**src/rtl/softmax_pkg.sv**
```systemverilog
// +----------------------------------------------------------------------+
// | softmax_pkg                                                          |
// | Shared constants and FSM state encoding for softmax_prob_stream.     |
// | Revision: 1.0                                                        |
// +----------------------------------------------------------------------+
`default_nettype none

package softmax_pkg;

  localparam int N_CLASSES = 10;
  localparam int IDX_W     = 4;

  localparam logic [15:0] PROB_SAT  = 16'hFFFF;
  localparam logic [15:0] PROB_ZERO = 16'h0000;

  typedef enum logic [1:0] {
    IDLE   = 2'd0,
    STREAM = 2'd1,
    DONE   = 2'd2
  } state_t;

endpackage

`default_nettype wire

```
**src/rtl/pow2_expand.sv**
```systemverilog
// +----------------------------------------------------------------------+
// | pow2_expand                                                          |
// | Converts shared mantissa and signed base-2 exponent to Q1.15.        |
// | Revision: 1.0                                                        |
// +----------------------------------------------------------------------+
`default_nettype none

module pow2_expand
  import softmax_pkg::*;
#(
  parameter int DATA_W = 8,
  parameter int PROB_W = 16
) (
  input  logic [DATA_W-1:0] mant,
  input  logic [DATA_W-1:0] exp_val,
  output logic [PROB_W-1:0] prob
);

  localparam int SH_W = $clog2(PROB_W);

  logic              w_pos;
  logic [DATA_W:0]   w_neg;
  logic [PROB_W-1:0] w_base;

  assign w_pos  = !exp_val[DATA_W-1] && (exp_val != '0);
  // One extra bit so that -(-128) = 128 stays representable.
  assign w_neg  = -{exp_val[DATA_W-1], exp_val};
  assign w_base = {1'b1, mant, {(PROB_W-1-DATA_W){1'b0}}};

  always_comb begin
    prob = PROB_W'(PROB_ZERO);
    if (w_pos) begin
      prob = PROB_W'(PROB_SAT);
    end else if (w_neg < (DATA_W+1)'(PROB_W)) begin
      prob = w_base >> w_neg[SH_W-1:0];
    end
  end

endmodule

`default_nettype wire

```
**src/rtl/softmax_prob_stream.sv**
```systemverilog
// +----------------------------------------------------------------------+
// | softmax_prob_stream                                                  |
// | Captures one pseudo-softmax vector, streams ten Q1.15 probabilities  |
// | over valid/ready and reports the winning class.                      |
// | Revision: 1.0                                                        |
// +----------------------------------------------------------------------+
`default_nettype none

module softmax_prob_stream
  import softmax_pkg::*;
#(
  parameter int DATA_W = 8,
  parameter int PROB_W = 16
) (
  input  logic              clk,
  input  logic              rst,
  input  logic              in_valid,
  output logic              in_ready,
  input  logic [DATA_W-1:0] mant_in,
  input  logic [DATA_W-1:0] exp_in1,
  input  logic [DATA_W-1:0] exp_in2,
  input  logic [DATA_W-1:0] exp_in3,
  input  logic [DATA_W-1:0] exp_in4,
  input  logic [DATA_W-1:0] exp_in5,
  input  logic [DATA_W-1:0] exp_in6,
  input  logic [DATA_W-1:0] exp_in7,
  input  logic [DATA_W-1:0] exp_in8,
  input  logic [DATA_W-1:0] exp_in9,
  input  logic [DATA_W-1:0] exp_in10,
  output logic              prob_valid,
  input  logic              prob_ready,
  output logic [PROB_W-1:0] prob_data,
  output logic [IDX_W-1:0]  prob_idx,
  output logic              prob_last,
  output logic              argmax_valid,
  output logic [IDX_W-1:0]  argmax_idx
);

  state_t                   r_state;
  state_t                   w_state_nxt;
  logic [DATA_W-1:0]        r_mant;
  logic [DATA_W-1:0]        r_exp [N_CLASSES];
  logic [DATA_W-1:0]        w_exp_in [N_CLASSES];
  logic signed [DATA_W-1:0] r_best_exp;
  logic [IDX_W-1:0]         r_best;
  logic [IDX_W-1:0]         r_prob_idx;
  logic [IDX_W-1:0]         r_argmax_idx;
  logic [IDX_W-1:0]         w_next_idx;
  logic [PROB_W-1:0]        r_prob_data;
  logic [PROB_W-1:0]        w_prob;
  logic                     r_prob_last;
  logic [DATA_W-1:0]        w_sel_exp;
  logic [DATA_W-1:0]        w_sel_mant;
  logic                     w_xfer;

  assign w_exp_in[0] = exp_in1;
  assign w_exp_in[1] = exp_in2;
  assign w_exp_in[2] = exp_in3;
  assign w_exp_in[3] = exp_in4;
  assign w_exp_in[4] = exp_in5;
  assign w_exp_in[5] = exp_in6;
  assign w_exp_in[6] = exp_in7;
  assign w_exp_in[7] = exp_in8;
  assign w_exp_in[8] = exp_in9;
  assign w_exp_in[9] = exp_in10;

  assign in_ready     = (r_state == IDLE);
  assign prob_valid   = (r_state == STREAM);
  assign argmax_valid = (r_state == DONE);
  assign prob_data    = r_prob_data;
  assign prob_idx     = r_prob_idx;
  assign prob_last    = r_prob_last;
  assign argmax_idx   = r_argmax_idx;
  assign w_xfer       = prob_valid && prob_ready;

  always_ff @(posedge clk or posedge rst) begin
    if (rst) r_state <= IDLE;
    else     r_state <= w_state_nxt;
  end

  always_comb begin
    w_state_nxt = r_state;
    case (r_state)
      IDLE:    if (in_valid) w_state_nxt = STREAM;
      STREAM:  if (w_xfer && r_prob_last) w_state_nxt = DONE;
      DONE:    w_state_nxt = IDLE;
      default: w_state_nxt = IDLE;
    endcase
  end

  // Element being loaded: class 1 straight from the inputs on capture,
  // otherwise the registered exponent for the class after the current one.
  assign w_next_idx = (r_state == IDLE) ? IDX_W'(1) : r_prob_idx + IDX_W'(1);

  always_comb begin
    w_sel_exp  = exp_in1;
    w_sel_mant = mant_in;
    if (r_state != IDLE) begin
      w_sel_mant = r_mant;
      for (int i = 0; i < N_CLASSES; i++) begin
        if (w_next_idx == IDX_W'(i + 1)) w_sel_exp = r_exp[i];
      end
    end
  end

  pow2_expand #(
    .DATA_W (DATA_W),
    .PROB_W (PROB_W)
  ) u_pow2_expand (
    .mant    (w_sel_mant),
    .exp_val (w_sel_exp),
    .prob    (w_prob)
  );

  always_ff @(posedge clk or posedge rst) begin
    if (rst) begin
      r_mant       <= '0;
      for (int i = 0; i < N_CLASSES; i++) r_exp[i] <= '0;
      r_best       <= '0;
      r_best_exp   <= '0;
      r_prob_data  <= '0;
      r_prob_idx   <= '0;
      r_prob_last  <= 1'b0;
      r_argmax_idx <= '0;
    end else begin
      case (r_state)
        IDLE: begin
          if (in_valid) begin
            r_mant <= mant_in;
            for (int i = 0; i < N_CLASSES; i++) r_exp[i] <= w_exp_in[i];
            r_prob_data <= w_prob;
            r_prob_idx  <= IDX_W'(1);
            r_prob_last <= 1'b0;
            r_best      <= IDX_W'(1);
            r_best_exp  <= exp_in1;
          end
        end
        STREAM: begin
          if (w_xfer) begin
            if (r_prob_last) begin
              r_argmax_idx <= r_best;
            end else begin
              r_prob_data <= w_prob;
              r_prob_idx  <= w_next_idx;
              r_prob_last <= (w_next_idx == IDX_W'(N_CLASSES));
              // Strictly greater only, so ties keep the lower class.
              if ($signed(w_sel_exp) > r_best_exp) begin
                r_best     <= w_next_idx;
                r_best_exp <= w_sel_exp;
              end
            end
          end
        end
        default: ;
      endcase
    end
  end

endmodule

`default_nettype wire

```
**config.mk**
```make
export PLATFORM = asap7
export DESIGN_NAME = softmax_prob_stream
export DESIGN_NICKNAME = d
export VERILOG_FILES = /design/src/rtl/softmax_pkg.sv /design/src/rtl/pow2_expand.sv /design/src/rtl/softmax_prob_stream.sv
export SDC_FILE = /design/constraint.sdc
export NUM_CORES = 1
export LEC_CHECK = 0
export BUFFER_PORTS_ARGS = -buffer_cell BUFx3_ASAP7_75t_R
export CELL_PAD_IN_SITES_DETAIL_PLACEMENT = 1
export CELL_PAD_IN_SITES_GLOBAL_PLACEMENT = 1
export CORE_MARGIN = 1.2
export CORE_UTILIZATION = 47
export CORNER = TC
export CTS_CLUSTER_SIZE = 10
export DETAILED_ROUTE_END_ITERATION = 8
export PLACE_DENSITY_LB_ADDON = 0.2
export SLEW_MARGIN = 10
export SYNTH_ARGS = -nofsm -noshare
export SYNTH_HDL_FRONTEND = slang
export SYNTH_SLANG_ARGS = --single-unit
```
**constraint.sdc**
```tcl
# times in ps, capacitances in fF
create_clock -name clk -period 710 [get_ports clk]
set_input_delay 142 -clock clk [delete_from_list [all_inputs] [get_ports clk]]
set_output_delay 142 -clock clk [all_outputs]
set_load 2 [all_outputs]
```
==> results.py, run 1 <==
metrics = {
    "worst_setup_path": {
        "crit_chain": "NAND2x2 > INVx4 > OR4x1 > OA211x2 > OR4x1 > AO221x1 > AO221x1 > XNOR2x1 > OA31x2 > AO221x1 > OAI21x1 > AO21x1",
        "critPathArrivalTime_ps": 712,
        "cp_slowest_stage_delay_ps": 95,
        "cp_common_cell": "AO221x1",
        "critical_path_required_ps": 774,
        "crit_buf_inv": 1,
        "crit_type": "reg2reg",
        "slowest_stage": "DFFASRHQNx1",
        "cp-start-kind": "register",
        "crit_fanout": 27,
        "r2r_slack_ps": 62,
        "crit_family": "compound AO/OA/AOI/OAI gates",
        "reg2reg_from": "r_state[1]",
        "cp-end-kind": "register",
        "r2r-end": "r_best_exp[6]",
        "ff2ff_path_depth": 12,
    },
    "clocking": {
        "cts_tree": "done",
        "cts-resized-gates": 0,
        "postCtsSetupRepairBufs": 0,
        "cts_buffers": 17,
        "clk_pin_slew_ps": 16,
        "clockBufferDepth": 2,
        "cts.sinks": 127,
        "h-tree-depth": 4,
        "cts-root-buf": "BUFx4",
        "clock_latency_ps": 88,
        "hold_buffers": 0,
    },
    "routing": {
        "ant_nets": 0,
        "drc": 0,
        "num_vias": 8928,
        "wl_um": 2900,
        "drtIter0Drc": 311,
        "drtPass1Iterations": 6,
        "viasPerCell": 7.74,
        "wl_per_cell_um": 2.51,
    },
    "sta": {
        "skew_ps": 8.37,
        "slew_headroom_pct": 25.9,
        "hold_ws_ps": 63.7,
        "timing.final.max_slew_violations": 0,
        "max_freq_ghz": 1.54,
        "finalCritPeriodShare_pct": 91.3,
        "setup_violations": 0,
        "worst_pin_slew_ps": 237,
        "hold_viol": 0,
        "rsz0062_at_grt": "no",
        "fin_crit_ps": 648,
        "tns_ps": 0,
    },
    "place": {
        "place_congestion": 0.586,
        "portBuffers": 119,
        "post_dp_cell_area_um2": 131,
        "dp_hpwl_um": 2180,
    },
    "final_layout": {
        "drive_gt1_share_pct": 39.5,
        "final_nets": 1119,
        "final_core_util_pct": 56.8,
        "diodes": 0,
        "layout-area-overhead-vs-synth_pct": 18.9,
        "postLayoutCellArea_um2": 136,
        "fill_cells": 1721,
    },
    "grt": {
        "grt_max_degree": 76,
        "grt_use_total_pct": 10.8,
        "grt_pass1_wl_um": 4490,
        "grt_overflow": 0,
        "first_global_vias": 8194,
    },
    "die": {
        "io_pins": 120,
        "die_h_um": 18.0,
        "core_um2": 239,
        "design.die.area_um2": 324,
        "initial_core_util_pct": 47.8,
        "dieWidth_um": 18.0,
        "rows": 57,
    },
    "logic_synthesis": {
        "synth_area_per_cell_um2": 0.141,
        "yosys.area.top_type_share_pct": 42.1,
        "ys_ff_latch": 127,
        "netlist_instances": 808,
        "yosys_warnings": 1,
        "synthTopCellsByCount": "143 x OA21x2, 127 x DFFASRHQNx1, 107 x NAND2x1, 51 x AO21x1, 51 x INVx1",
        "netlist_area_um2": 114,
        "synth_top_cell_by_area": "DFFASRHQNx1",
        "synthArstFlopShare_pct": 100,
        "synth_area_leaders": "DFFASRHQNx1 42%, OA21x2 13%, NAND2x1 8.2%",
        "yosysMostFrequentCell": "OA21x2",
        "ys_seq_area_share_pct": 42.1,
        "synth_top_flop_cell": "DFFASRHQNx1",
        "synth_cell_types": 39,
    },
    "worst_hold_path": {
        "min_from": "r_best_exp[5]",
        "holdPathEnd": "r_best_exp[5]",
        "hp-class": "reg2reg",
        "hold_depth": 1,
    },
    "flow_run": {
        "drv_cap": 0,
    },
    "run_status": {
        "status": "finished clean",
    },
}
## worst register-to-register path: cells and delay by family (launching register included)
kind	cells	stage delay [ps]
AOI/OAI and AO/OA	7	319
xor gates and xnor gates	1	39
and+or+nand+nor	3	147
buffers and inverters	1	27
DFF	1	95
## metal layers
layer  vias to the layer above  GRT usage [%]  wire length (µm)
M1                        3231              -                 -
M3                         566           21.7              1430
M2                        5050           26.1              1120
M4                          81           2.81               261
M7                           -              0                 0
M6                           0              0                 0
M5                           0           2.46                81
## worst max-delay path by stage
stage / start / to / slack [ps] / cells past startpoint
2_1_floorplan: r_state[0] / r_best_exp[6] / 167 / 15
6_report: r_state[1] / r_best_exp[6] / 62 / 12
5_1_grt: r_state[1] / prob_data[9] / 47 / 12
3_5_place_dp: r_state[1] / r_best_exp[6] / 71 / 12
4_1_cts: r_state[1] / r_best_exp[6] / 69 / 12
3_3_place_gp: r_state[1] / prob_data[9] / 84 / 12
## through the flow
stage | instances | setup slack [ps]
after floorplan | 934 | 167
after global placement | 1122 | 84.4
after detailed placement | 1122 | 71.3
after CTS | 1154 | 69.0
after global routing | 1154 | 46.6
final | 1154 | 61.9
## layout by cell type (no fill, tap or decap), types with 3 or more instances in the layout
master | Yosys | layout
AND2x2 | 28 | 28
AND3x1 | 23 | 23
AND4x1 | 11 | 11
AND5x1 | 4 | 4
AO21x1 | 51 | 51
AO221x1 | 24 | 24
AO32x1 | 15 | 15
AOI21x1 | 23 | 23
AOI221x1 | 3 | 3
AOI22x1 | 3 | 3
BUFx10 | 0 | 17
BUFx3 | 6 | 121
BUFx6f | 3 | 3
DFFASRHQNx1 | 127 | 127
INVx1 | 51 | 50
INVx3 | 0 | 4
INVx4 | 1 | 3
INVx5 | 0 | 4
NAND2x1 | 107 | 107
NOR2x1 | 15 | 15
OA211x2 | 36 | 36
OA21x2 | 143 | 143
OA22x2 | 15 | 15
OA31x2 | 4 | 4
OAI21x1 | 9 | 9
OR2x2 | 18 | 18
OR3x1 | 15 | 15
OR4x1 | 11 | 11
OR5x1 | 4 | 4
TIEHIx1 | 1 | 127
## layout make-up
type / count / area, µm² / area share (%)
Tie cell: 127 / 5.55 / 4.09
Inverter: 53 / 2.41 / 1.77
Clock inverter: 13 / 1.71 / 1.25
Timing Repair Buffer: 125 / 11.5 / 8.43
Sequential cell: 127 / 48.1 / 35.4
Multi-Input combinational cell: 576 / 59.7 / 43.9
Clock buffer: 19 / 3.65 / 2.68
Tap cell: 114 / 3.32 / 2.45
## flip-flops by register name, indices dropped and copies added (netlist names)
register	count
argmax_idx	4
prob_data	16
prob_idx	4
prob_last	1
r_best	4
r_best_exp	8
r_exp	80
r_mant	8
r_state	2
## cells by family after synthesis
logic type	Yosys count	synth area share (%)
compound gates	333	32.8
simple gates	238	18.8
flops	127	42.1
buf+inv	104	5.60
xor+xnor	3	0.434
fa+ha+maj	2	0.230
other cells	1	0.0383
Power of run 1 is not shown: default switching activity piles up to over one toggle a cycle in this logic, so the estimate is an artifact.
==> run 2: changes to the inputs <==
==> constraint.sdc (replaced) <==
# times in ps, capacitances in fF
create_clock -name clk -period 658 [get_ports clk]
set_input_delay 131.6 -clock clk [delete_from_list [all_inputs] [get_ports clk]]
set_output_delay 131.6 -clock clk [all_outputs]
set_load 2 [all_outputs]
==> run 2 against run 1 <==
Net effect:
- final area grew 0.95%
- critical path depth down 1
- worst setup slack got worse by 36 ps
- worst hold slack improved by 1.6 ps
- via count rose by 0.59%
- count of clock-buffer cells in the layout fell by 1
- clock skew decreased by 1.5 ps
- global-route usage down 0.16 points
- wire length is the same
- sequential share of layout area is 0.33 points lower
- largest cell class unchanged
==> results.py, run 2 (synthesis results as in run 1) <==
metrics = {
    "run_status": {
        "status": "finished clean",
    },
    "routing": {
        "num_vias": 8981,
        "viasPerCell": 7.74,
        "wl_m4_um": 285,
        "m3_length_um": 1420,
        "wl_per_cell_um": 2.50,
        "wl_um": 2900,
        "drt-m2-wl_um": 1110,
        "top_layer_used": "M5",
        "drc": 0,
        "drtIter0Drc": 293,
        "drtPass1Iterations": 4,
        "ant_nets": 0,
    },
    "grt": {
        "grt_pass1_wl_um": 4430,
        "grt_overflow": 0,
        "first_global_vias": 8234,
        "grt_use_total_pct": 10.7,
        "grt_max_degree": 142,
    },
    "clocking": {
        "postCtsSetupRepairBufs": 0,
        "clk_pin_slew_ps": 18,
        "cts-resized-gates": 0,
        "cts-root-buf": "BUFx4",
        "clock_latency_ps": 86,
        "cts_buffers": 17,
        "hold_buffers": 0,
        "clockBufferDepth": 2,
        "cts.sinks": 127,
        "h-tree-depth": 4,
        "cts_tree": "done",
    },
    "worst_setup_path": {
        "cp-end-kind": "register",
        "cp-start-kind": "register",
        "critPathArrivalTime_ps": 707,
        "crit_fanout": 15,
        "cp_common_cell": "OR4x1",
        "cp_slowest_stage_delay_ps": 96,
        "crit_chain": "INVx1 > OR4x1 > OA211x2 > OR4x1 > AO221x1 > AO221x1 > OR4x1 > OR4x1 > AO21x2 > AO221x1 > OA211x2",
        "reg2reg_from": "prob_idx[1]",
        "slowest_stage": "DFFASRHQNx1",
        "critical_path_required_ps": 734,
        "worstSetupStartpoint": "prob_idx[1]",
        "crit_type": "reg2reg",
        "r2r_slack_ps": 26,
    },
    "sta": {
        "slew_headroom_pct": 24.1,
        "tns_ps": 0,
        "timing.final.max_slew_violations": 0,
        "fin_crit_ps": 632,
        "max_freq_ghz": 1.58,
        "finalCritPeriodShare_pct": 96.0,
        "setup_violations": 0,
        "rsz0062_at_grt": "no",
        "hold_viol": 0,
        "timing.final.ws_setup_ps": 26.4,
        "skew_ps": 6.87,
        "worst_pin_slew_ps": 243,
    },
    "final_layout": {
        "largest_register_ff_count": 80,
        "diodes": 0,
        "ff_latch_area_um2": 48.1,
        "largest-register": "r_exp",
        "layout-area-overhead-vs-synth_pct": 20.1,
        "final_common_cell": "OA21x2",
        "multi_input_area_um2": 59.7,
        "final_nets": 1126,
        "fill_cells": 1740,
        "layout_common_cells": "143 x OA21x2, 128 x BUFx3, 127 x DFFASRHQNx1, 127 x TIEHIx1, 107 x NAND2x1",
        "drive_gt1_share_pct": 39.9,
        "fin_cells": 1161,
    },
    "flow_run": {
        "drv_cap": 0,
    },
    "place": {
        "place_ws_ps": 4.01,
        "place_congestion": 0.609,
        "dp_cells": 1126,
        "dp_hpwl_um": 2160,
        "portBuffers": 119,
    },
    "die": {
        "io_pins": 120,
        "rows": 57,
        "die_h_um": 18.0,
        "core_um2": 239,
        "dieWidth_um": 18.0,
        "design.die.area_um2": 324,
        "initial_core_util_pct": 47.8,
    },
    "worst_hold_path": {
        "min_from": "exp_in4[2]",
        "hp-class": "in2reg",
    },
}
==> run 2: area by class of cell <==
class                      count  area share [%]
multi-input combinational    576            43.5
sequential                   127            35.1
timing repair buffer         132            8.84
tie                          127            4.05
clock buffer                  18            2.51
tap                          114            2.42
clock inverter                14            1.85
inverter                      53            1.75
==> run 2: stage by stage <==
step	util, %	area [µm²]	hold WS, ps
final	57.3	137	65.3
after global routing	57.3	137	60.9
after CTS	57.1	137	63.6
after detailed placement	54.6	131	65.3
after global placement	54.6	131	65.2
after floorplan	-	120	59.0
==> run 2: critical path, delay by kind of cell, from the launching register on <==
family / cells / cell delay (ps)
AO/OA/AOI/OAI: 6 / 266
AND/OR/NAND/NOR: 4 / 202
flip-flops: 1 / 96
buffers and inverters: 1 / 51
==> run 2: path summary, 6_finish.rpt <==
path | end | cells past startpoint
max in group asynchronous | r_state[1] | 3
max reg2reg | prob_data[4] | 11
min | r_exp[50] | 2
max | prob_data[4] | 11
min in group asynchronous | r_exp[18] | 2
min reg2reg | r_best_exp[5] | 1
==> run 2: per-layer routing <==
layer  vias up  track usage, %
M3         583            21.3
M5           0            2.46
M2        5077            25.6
M1        3244               -
M4          77            2.95
M6           0               0
M7           -               0
Power of run 2 is left out for the same reason.
